## src/rtl/cc_banks_rw0_initiator.sv

```systemverilog
// Request-side driver for a single-port RW0 SRAM bank.
// Turns a valid/ready request stream into RW0 strobes and returns read data
// in request order on a valid/ready response stream. The fixed 1-cycle RW0
// read latency is absorbed by an in-flight flag plus a small response FIFO.
// A credit check keeps reads from overrunning that FIFO, so read data is
// never dropped under backpressure. Writes bypass the credit check because
// they produce no response.
module cc_banks_rw0_initiator #(
    parameter int ADDR_W    = 13,
    parameter int DATA_W    = 64,
    parameter int RSP_DEPTH = 2
) (
    input  logic              clock,
    input  logic              reset,
    input  logic              req_valid,
    output logic              req_ready,
    input  logic              req_write,
    input  logic [ADDR_W-1:0] req_addr,
    input  logic [DATA_W-1:0] req_wdata,
    output logic              rsp_valid,
    input  logic              rsp_ready,
    output logic [DATA_W-1:0] rsp_rdata,
    output logic              busy,
    output logic [ADDR_W-1:0] RW0_addr,
    output logic              RW0_en,
    output logic              RW0_wmode,
    output logic [DATA_W-1:0] RW0_wdata,
    input  logic [DATA_W-1:0] RW0_rdata
);

    localparam int CNT_W = $clog2(RSP_DEPTH + 1);
    localparam int PTR_W = (RSP_DEPTH > 1) ? $clog2(RSP_DEPTH) : 1;
    localparam logic [CNT_W:0]   DEPTH_C = (CNT_W + 1)'(RSP_DEPTH);
    localparam logic [CNT_W-1:0] FULL_C  = CNT_W'(RSP_DEPTH);
    localparam logic [PTR_W-1:0] LAST_C  = PTR_W'(RSP_DEPTH - 1);

    // State: one read in flight toward the bank, plus the buffered responses.
    logic              inflight_q, inflight_d;
    logic [CNT_W-1:0]  count_q,    count_d;
    logic [PTR_W-1:0]  wr_ptr_q,   wr_ptr_d;
    logic [PTR_W-1:0]  rd_ptr_q,   rd_ptr_d;
    logic [DATA_W-1:0] mem_q [RSP_DEPTH];

    logic             fifo_empty;
    logic             fire;
    logic             pop;
    logic             fifo_pop;
    logic             push;
    logic [CNT_W:0]   used;
    logic [CNT_W:0]   limit;
    logic             has_credit;

    // Response selection, credit computation and the bank-side strobes.
    always_comb begin
        // NOTE: every output of this block gets a default on every path, so no latch is inferred.
        fifo_empty = (count_q == '0);

        // With an empty FIFO the bank output is presented directly (bypass).
        rsp_valid  = !reset && (inflight_q || !fifo_empty);
        rsp_rdata  = fifo_empty ? RW0_rdata : mem_q[rd_ptr_q];
        pop        = rsp_valid && rsp_ready;
        fifo_pop   = pop && !fifo_empty;

        // Arriving bank data is stored unless the bypass hands it straight to the consumer.
        push       = !reset && inflight_q && !(fifo_empty && rsp_ready);

        // free = RSP_DEPTH - count - inflight + pop; a read may issue when free > 0.
        used       = {1'b0, count_q} + (CNT_W + 1)'(inflight_q);
        limit      = DEPTH_C + (CNT_W + 1)'(pop);
        has_credit = (used < limit);

        req_ready  = !reset && (req_write || has_credit);
        fire       = req_valid && req_ready;

        RW0_en     = fire;
        RW0_wmode  = fire && req_write;
        RW0_addr   = req_addr;
        RW0_wdata  = req_wdata;

        busy       = !reset && (inflight_q || !fifo_empty);
    end

    // Next-state for the in-flight flag, FIFO occupancy and circular pointers.
    always_comb begin
        inflight_d = fire && !req_write;
        count_d    = count_q;
        wr_ptr_d   = wr_ptr_q;
        rd_ptr_d   = rd_ptr_q;

        if (push) begin
            wr_ptr_d = (wr_ptr_q == LAST_C) ? '0 : wr_ptr_q + 1'b1;
        end
        if (fifo_pop) begin
            rd_ptr_d = (rd_ptr_q == LAST_C) ? '0 : rd_ptr_q + 1'b1;
        end
        case ({push, fifo_pop})
            2'b10:   count_d = count_q + 1'b1;
            2'b01:   count_d = count_q - 1'b1;
            default: count_d = count_q;
        endcase
    end

    // Control state register with synchronous reset; discards any pending reads.
    always_ff @(posedge clock) begin
        // NOTE: state registers use non-blocking assignments so every flop samples pre-edge values.
        if (reset) begin
            inflight_q <= 1'b0;
            count_q    <= '0;
            wr_ptr_q   <= '0;
            rd_ptr_q   <= '0;
        end else begin
            inflight_q <= inflight_d;
            count_q    <= count_d;
            wr_ptr_q   <= wr_ptr_d;
            rd_ptr_q   <= rd_ptr_d;
        end
    end

    // Response storage: captures bank read data at the tail.
    always_ff @(posedge clock) begin
        // NOTE: the data array has no reset; count_q gates every read, so stale contents are never observed.
        if (push) begin
            mem_q[wr_ptr_q] <= RW0_rdata;
        end
    end

    // The credit rule must make a push into a full FIFO impossible.
    a_no_overflow : assert property (@(posedge clock) disable iff (reset)
        !(push && !fifo_pop && (count_q == FULL_C)));

endmodule

```

## config.mk

```make
export PLATFORM = ihp-sg13g2
export DESIGN_NAME = cc_banks_rw0_initiator
export DESIGN_NICKNAME = d
export VERILOG_FILES = /design/src/rtl/cc_banks_rw0_initiator.sv
export SDC_FILE = /design/constraint.sdc
export NUM_CORES = 1
export LEC_CHECK = 0
export BUFFER_PORTS_ARGS = -buffer_cell sg13g2_buf_4
export CORE_UTILIZATION = 55
export CTS_CLUSTER_SIZE = 8
export DETAILED_ROUTE_END_ITERATION = 8
export GPL_TIMING_DRIVEN = 0
export PLACE_DENSITY = 0.88
export SLEW_MARGIN = 20
export SYNTH_ARGS = -nofsm -noshare
export SYNTH_HDL_FRONTEND = slang
export SYNTH_SLANG_ARGS = --single-unit
export TNS_END_PERCENT = 20
```

## constraint.sdc

```tcl
create_clock -name clock -period 2.8 [get_ports clock]
set_input_delay 0.56 -clock clock [delete_from_list [all_inputs] [get_ports clock]]
set_output_delay 0.56 -clock clock [all_outputs]
set_load 0.05 [all_outputs]
```

==> results of run 1 <==
-- registers in the layout, summed over array words and instances (netlist names), named ones only --
signal and count:
count_q 2, wr_ptr_q 1, rd_ptr_q 1, mem_q 128, inflight_q 1
-- worst paths after layout --
kind / endpoint / cells after the start
worst min register to register: mem_q[0][60] / 1
worst max register to register: mem_q[0][8] / 9
worst min-delay path: wr_ptr_q / 2
worst max-delay path: rsp_rdata[53] / 9
-- through the flow --
stage / instance area, um2 / total power [mW] / hold slack (ns)
final: 18600 / 6.42 / 0.306
after global routing: 18600 / 6.61 / 0.280
after CTS: 18600 / 6.42 / 0.291
after detailed placement: 17100 / 4.01 / 0.308
after global placement: 16800 / 3.97 / 0.306
after floorplan: 13700 / 3.70 / 0.297
-- per-layer routing --
| metal | vias up | track usage | part of all wire |
|---|---|---|---|
| Metal2 | 2706 | 0.319 | 0.59 |
| Metal1 | 3078 | - | - |
| Metal4 | 0 | 0 | 0.021 |
| Metal5 | - | 0 | 0 |
| Metal3 | 92 | 0.167 | 0.39 |
-- cells by family (layout without fill, tap and decap cells) --
logic type | after synthesis | count (layout) | synth area share
simple gates | 146 | 146 | 0.0948
compound gates | 136 | 136 | 0.0978
flops | 134 | 134 | 0.516
mux | 128 | 128 | 0.182
buf+inv | 125 | 435 | 0.105
xor+xnor | 3 | 3 | 0.00342
other cells | 1 | 134 | 0.000570
-- power by group through the flow --
stage	logic (mW)	registers (mW)	clock network, mW
finish	0.935	3.08	2.41
global route	0.999	3.10	2.51
detailed placement	0.917	3.09	0
CTS	0.934	3.08	2.41
global placement	0.890	3.08	0
floorplan	0.646	3.06	0
-- layout make-up --
class | instances | area, um2 | share of cell area
clock inverters | 6 | 32.7 | 0.00175
plain buffers | 123 | 1330 | 0.0715
flip-flops and latches | 134 | 6560 | 0.352
repair buffers | 255 | 3390 | 0.182
inverters | 2 | 10.9 | 0.000585
clock buffers | 49 | 1500 | 0.0808
multi-input cells | 413 | 4820 | 0.259
tie cells | 134 | 973 | 0.0522
-- synthesized netlist by cell type, types with 3 or more instances --
| master | instances |
|---|---|
| a21oi_1 | 69 |
| buf_1 | 97 |
| buf_16 | 8 |
| buf_2 | 11 |
| buf_8 | 7 |
| dfrbpq_1 | 134 |
| mux2_1 | 128 |
| nand2_1 | 64 |
| nand2b_1 | 3 |
| nor2_1 | 7 |
| nor2b_1 | 65 |
| o21ai_1 | 65 |
==> run_results.csv, run 1 <==
group,metric,value,unit
drt,drtIter0Drc,325,
drt,vias,5876,
layout,final_cell_mix,"buf_4 (212), buf_1 (140), dfrbpq_1 (134), tiehi (134), mux2_1 (128)",
sta,fmax,0.413,GHz
layout,final_util,0.833,
placement,routabilityCongestion,0.579,
pwr,swShare,0.200,
grt,grt_pass1_vias,6222,
synth,seq_area_frac_synth,0.516,
clocking,cts_resized,0,
drt,dr_wl_metal3,12200,um
sta,final.min_clock_period,2.42,ns
placement,hpwl,24000,um
critical_path,crit_family,"buffers and inverters",
synth,synth_cells,673,
pwr,power_frac_clock,0.375,
sta,finalClockSkew,0.00499,ns
clocking,cts_root_buf,"buf_8",
sta,tns,0,ns
min_path,hold_class,"input pin to flop",
synth,synth_seq_cells,134,
die,ios,292,
die,die_h,187,um
sta,drv_slew,0,
synth,synth_area,12700,um2
clocking,insertion_delay,0.37,ns
drt,wl_metal4,665,um
placement,io_buffers,212,
pwr,intPower,5.13,mW
critical_path,start_kind,"flop",
layout,fillers,807,
grt,antenna_found_initial,0,
sta,rsz0062_at_grt,"no",
synth,postSynthAreaPerCell,18.9,um2
flow_run,cap_violations,0,
sta,setup_viol,0,
critical_path,regToRegStartpoint,"count_q[1]",
pwr,p_leak,419,nW
drt,metal2Wirelength,18400,um
drt,drc_errors,0,
sta,finalHoldViolCount,0,
drt,wire_per_inst,28.1,um
synth,synth_area_leader_cell,"dfrbpq_1",
sta,fanout_violations,1,
die,coreArea,22400,um2
critical_path,cpMaxStageDelayCell,"buf_1",
die,taps,0,
clocking,cts.sinks,134,
die,rows,39,
drt,wl,31300,um
synth,synthFlopType,"dfrbpq_1",
critical_path,arrival,1.86,ns
min_path,holdCritStartpoint,"reset",
critical_path,slowest_delay,0.26,ns
drt,final_antenna_net_count,0,
sta,tightestPinTransition,0.584,ns
clocking,cts_buffer_depth,3,
placement,dp_cells,1061,
outcome,violations,"max-fanout violations",
die,start_util,0.569,
die,fp.dieW,187,um
grt,grt_use_total,0.117,
critical_path,critical_path_required,2.24,ns
critical_path,rrSetupSlack,0.82,ns
critical_path,crit_top_cell,"buf_2",
grt,grt_max_degree,17,
pwr,combPwrFrac,0.146,
synth,yosysTopAreaCellShare,0.516,
placement,post-place-ws,0.368,ns
sta,slew_headroom,0.767,
pwr,p_switching,1.28,mW
critical_path,path_cells,"nor2_2 > buf_2 > buf_2 > buf_1 > buf_2 > buf_1 > nand2_1 > o21ai_1 > buf_4",
critical_path,crit_start,"count_q[1]",
layout,n_antenna_cell,0,
clocking,cts_made_buffers,49,
clocking,cts_setup_buffers,0,
layout,fin_cells,1116,
critical_path,path_buf_inv,6,
layout,syn_to_final_growth,46.3,%
clocking,htreeDepth,5,
drt,dr.pass1.iters,4,
pwr,pwr-share-seq,0.480,
synth,ys_top_cells_by_area,"dfrbpq_1 (52%), mux2_1 (18%), buf_1 (5.5%)",
critical_path,criticalPathCategory,"flop to output port",
layout,layout.nets,1258,
layout,layout_commonest_cell,"buf_4",
clocking,cts_tree,"done",
clocking,clk_transition_reported_paths,0.02,ns
pwr,peakVddDrop,13.6,mV
sta,finalCritPeriodShare,0.865,
pwr,powerDensity,345,nW/um2
synth,yosys_warnings,1,
drt,via_per_inst,5.27,
die,die_area,35000,um2
layout,drive_above_1_share,0.260,
clocking,hold_buffers,0,
critical_path,path_max_fanout,8,
grt,grt_overflow,0,
critical_path,cp-end-kind,"output port",
outcome,status,"finished with violations",
grt,grt_pass1_wl,45900,um
synth,synth_cell_types,25,
sta,fin_ws,0.377,ns
Note: power is estimated with default switching activity, not from simulation.
==> inputs of run 2 (changes only) <==
PLACE_DENSITY = 0.93   (was 0.88)
SETUP_SLACK_MARGIN = 0.15   (was unset)
==> run_results.csv, run 2 (synthesized netlist as in run 1, its figures left out) <==
group,metric,value,unit
clocking,cts_root_buf,"buf_8",
placement,hpwl,24300,um
min_path,hold_class,"input pin to flop",
critical_path,slowest_delay,0.22,ns
die,coreArea,22400,um2
layout,syn_to_final_growth,46.3,%
outcome,status,"finished with violations",
sta,fanout_violations,1,
die,die_area,35000,um2
grt,grt_use_total,0.123,
sta,finalCritPeriodShare,0.839,
pwr,peakVddDrop,7.13,mV
sta,whs,0.311,ns
layout,drive_above_1_share,0.260,
placement,io_buffers,212,
critical_path,regToRegStartpoint,"count_q[0]",
sta,setup_viol,0,
critical_path,criticalPathCategory,"flop to output port",
sta,final.min_clock_period,2.35,ns
die,taps,0,
critical_path,reg2regPathDepth,9,
clocking,insertion_delay,0.37,ns
sta,rsz0062_at_grt,"no",
die,die_h,187,um
critical_path,crit_family,"buffers and inverters",
clocking,clk_transition_reported_paths,0.03,ns
pwr,p_leak,427,nW
layout,layout_commonest_cell,"buf_4",
die,rows,39,
placement,routabilityCongestion,0.563,
clocking,cts.sinks,134,
layout,n_antenna_cell,0,
min_path,hold_end,"rd_ptr_q",
critical_path,path_cells,"nor2_2 > buf_2 > buf_2 > buf_1 > buf_2 > buf_1 > a21oi_1 > buf_1 > buf_4",
grt,grt_overflow,0,
drt,via_per_inst,5.34,
drt,vias,5955,
sta,tightestPinTransition,0.594,ns
sta,drv_slew,0,
layout,final_cell_mix,"buf_4 (212), buf_1 (140), dfrbpq_1 (134), tiehi (134), mux2_1 (128)",
layout,fillers,748,
critical_path,cp-end-kind,"output port",
die,start_util,0.569,
clocking,cts_made_buffers,49,
sta,finalClockSkew,0.0107,ns
grt,grt_max_degree,17,
layout,fin_cells,1116,
die,ios,292,
placement,dp_cells,1061,
drt,drc_errors,0,
sta,fmax,0.426,GHz
drt,wire_per_inst,29.0,um
critical_path,start_kind,"flop",
pwr,powerDensity,346,nW/um2
grt,grt_pass1_vias,6327,
min_path,holdCritStartpoint,"reset",
pwr,power,6.44,mW
sta,finalHoldViolCount,0,
layout,largest_register,"mem_q",
sta,slew_headroom,0.763,
clocking,cts_buffer_depth,3,
grt,antenna_found_initial,0,
layout,largest_register_ffs,128,
drt,final_antenna_net_count,0,
clocking,cts_setup_buffers,0,
drt,drtIter0Drc,355,
sta,tns,0,ns
critical_path,path_buf_inv,7,
critical_path,rrSetupSlack,0.77,ns
clocking,htreeDepth,5,
critical_path,reg2reg_to,"mem_q[0][15]",
flow_run,cap_violations,0,
critical_path,path_max_fanout,8,
critical_path,arrival,1.79,ns
die,fp.dieW,187,um
clocking,hold_buffers,0,
layout,top_regs,"mem_q x128, count_q x2",
clocking,cts_tree,"done",
grt,grt_pass1_wl,48100,um
clocking,cts_resized,0,
critical_path,cpMaxStageDelayCell,"dfrbpq_1",
outcome,violations,"max-fanout violations",
drt,dr.pass1.iters,7,
layout,layout.nets,1258,
drt,wl,32300,um
critical_path,critical_path_required,2.24,ns
min_path,min_delay_path_depth,2,
-- run 2: cell counts in the layout (fill, tap and decap cells not counted) --
No cell type changed its count.
-- run 2: where the power goes --
| part | switching, mW | total, mW | internal [mW] |
|---|---|---|---|
| sequential | 0.0984 | 3.08 | 2.98 |
| combinational | 0.486 | 0.940 | 0.454 |
| clock | 0.717 | 2.41 | 1.70 |
-- run 2: worst max-delay path by stage --
| stage | start | end | slack (ns) | cells past startpoint |
|---|---|---|---|---|
| 6_report | count_q[1] | rsp_valid | 0.45 | 9 |
| 5_1_grt | count_q[1] | rsp_rdata[22] | 0.29 | 9 |
| 4_1_cts | count_q[1] | rsp_rdata[22] | 0.43 | 9 |
| 3_3_place_gp | rsp_ready | RW0_en | 1.09 | 6 |
| 3_5_place_dp | reset | mem_q[0][14] | 0.32 | 10 |
| 2_1_floorplan | reset | rsp_valid | 0.98 | 3 |
-- run 2: through the flow --
step	utilization	cell area, um2	worst slack (ns)
6_report	0.833	18600	0.452
2_1_floorplan	-	13700	0.981
3_5_place_dp	0.764	17100	0.323
4_1_cts	0.833	18600	0.429
5_1_grt	0.833	18600	0.292
3_3_place_gp	0.750	16800	1.09
-- run 2: cell type report --
cell class	instances	area [um2]	share of cell area
sequential	134	6560	0.352
multi-input combinational	413	4820	0.259
timing repair buffer	255	3390	0.182
clock buffer	49	1500	0.0808
buffer	123	1330	0.0715
tie	134	973	0.0522
clock inverter	6	32.7	0.00175
inverter	2	10.9	0.000585
-- run 2: per-layer routing --
layer	share of wire	vias to the layer above	track usage	routed length, um
Metal2	0.59	2741	0.338	19100
Metal4	0.023	2	0.000513	752
Metal3	0.39	136	0.171	12400
Metal5	0.00046	-	0	15
Metal1	-	3076	-	-
==> inputs of run 3 (changes only) <==
CORE_UTILIZATION = 46   (was 55)
PLACE_DENSITY = 0.83   (was 0.93)
clock period = 2.09 ns   (was 2.8 ns; I/O delays follow)
==> run_results.csv, run 3 (synthesized netlist as in run 1, its figures left out) <==
group,metric,value,unit
outcome,status,"finished with violations",
outcome,violations,"max-fanout violations",
drt,via_per_inst,5.13,
die,rows,43,
critical_path,path_max_fanout,8,
critical_path,cp-end-kind,"output port",
critical_path,rrSetupSlack,0.41,ns
critical_path,critical_path_required,1.67,ns
sta,setup_viol,0,
die,taps,0,
sta,finalCritPeriodShare,0.922,
layout,n_antenna_cell,0,
sta,final.min_clock_period,1.93,ns
clocking,cts_made_buffers,49,
clocking,cts_buffer_depth,3,
drt,dr_wl_metal3,12800,um
pwr,power,8.57,mW
clocking,cts_root_buf,"buf_8",
drt,wl_metal4,319,um
critical_path,arrival,1.51,ns
sta,rsz0062_at_grt,"yes",
clocking,insertion_delay,0.37,ns
grt,grt_use_total,0.0980,
critical_path,criticalPathCategory,"flop to output port",
die,fp.dieW,201,um
grt,grt_max_degree,17,
drt,vias,5723,
sta,drv_slew,0,
clocking,cts_setup_buffers,0,
min_path,hold_class,"input pin to flop",
placement,io_buffers,212,
placement,routabilityCongestion,0.567,
die,die_h,201,um
drt,wl,30300,um
layout,top_regs,"mem_q x128, count_q x2",
placement,post-place-ws,-0.245,ns
clocking,cts_tree,"done",
layout,fin_cells,1116,
clocking,htreeDepth,5,
drt,drtIter0Drc,301,
sta,fin_ws,0.163,ns
clocking,cts.sinks,134,
layout,largest_register_ffs,128,
placement,dp_cells,1061,
layout,drive_above_1_share,0.283,
grt,grt_overflow,0,
grt,grt_pass1_wl,44500,um
layout,fillers,1234,
layout,final_cell_mix,"buf_4 (222), tiehi (134), dfrbpq_1 (132)",
layout,layout_commonest_cell,"buf_4",
pwr,peakVddDrop,8.99,mV
die,ios,292,
sta,tns,0,ns
drt,metal2Wirelength,17200,um
die,coreArea,27000,um2
drt,dr.pass1.iters,4,
pwr,powerDensity,457,nW/um2
die,start_util,0.472,
die,die_area,40500,um2
placement,hpwl,24300,um
layout,layout.nets,1258,
clocking,clk_transition_reported_paths,0.02,ns
grt,antenna_found_initial,0,
critical_path,start_kind,"flop",
sta,finalClockSkew,0.00532,ns
drt,wire_per_inst,27.2,um
flow_run,cap_violations,0,
sta,tightestPinTransition,0.333,ns
sta,slew_headroom,0.867,
layout,final_util,0.695,
sta,fmax,0.519,GHz
grt,grt_pass1_vias,6065,
layout,syn_to_final_growth,47.3,%
pwr,p_leak,691,nW
sta,fanout_violations,1,
sta,finalHoldViolCount,0,
drt,final_antenna_net_count,0,
layout,largest_register,"mem_q",
clocking,hold_buffers,0,
drt,drc_errors,0,
[run 3: cell types whose count changed in the layout (fill, tap and decap cells not counted)]
cell / before / now
buf_1: 140 / 116
buf_2: 11 / 23
dfrbpq_1: 134 / 132
dfrbpq_2: 0 / 2
buf_4: 212 / 222
buf_8: 40 / 42
[run 3: repair_timing]
item,4_1_cts,5_1_grt
resized for setup,32,8
hold endpoints to repair,0,0
pin swaps,1,0
setup endpoints to repair,111,110
gates cloned,0,0
[run 3: layout make-up]
cell class / count / area (um2) / share of cell area
clock buffer: 49 / 1500 / 0.0802
multi-input combinational: 413 / 4820 / 0.257
sequential: 134 / 6570 / 0.350
inverter: 2 / 10.9 / 0.000580
clock inverter: 6 / 32.7 / 0.00174
timing repair buffer: 255 / 3510 / 0.187
tie: 134 / 973 / 0.0519
buffer: 123 / 1340 / 0.0713
[run 3: worst paths after layout]
kind | from | end | depth (start not counted)
worst min register to register | mem_q[0][0] | mem_q[0][0] | 1
worst max-delay path | count_q[1] | rsp_rdata[10] | 9
worst max register to register | count_q[1] | mem_q[0][15] | 9
worst min-delay path | reset | wr_ptr_q | 2
[run 3: stage by stage]
stage,hold slack [ns],instance area [um2]
2_1_floorplan,0.297,13700
3_3_place_gp,0.306,16800
3_5_place_dp,0.307,17100
4_1_cts,0.153,18700
5_1_grt,0.147,18800
6_report,0.164,18800
[run 3: critical path: stages (launching register included)]
cell      delay (ns)
dfrbpq_2        0.21
nor2_2          0.06
buf_2           0.10
buf_2           0.12
buf_8           0.10
buf_2           0.10
buf_4           0.12
nand2_1         0.08
o21ai_1         0.08
buf_4           0.17
[run 3: metal layers]
layer | vias up | part of all wire | track usage
Metal5 | - | 0 | 0
Metal4 | 0 | 0.011 | 0
Metal3 | 71 | 0.42 | 0.149
Metal2 | 2568 | 0.57 | 0.253
Metal1 | 3084 | - | -
[run 3: where the power goes]
group | internal [mW] | switching [mW]
registers | 4.00 | 0.121
logic | 0.616 | 0.628
clock network | 2.27 | 0.931
total | 6.89 | 1.68
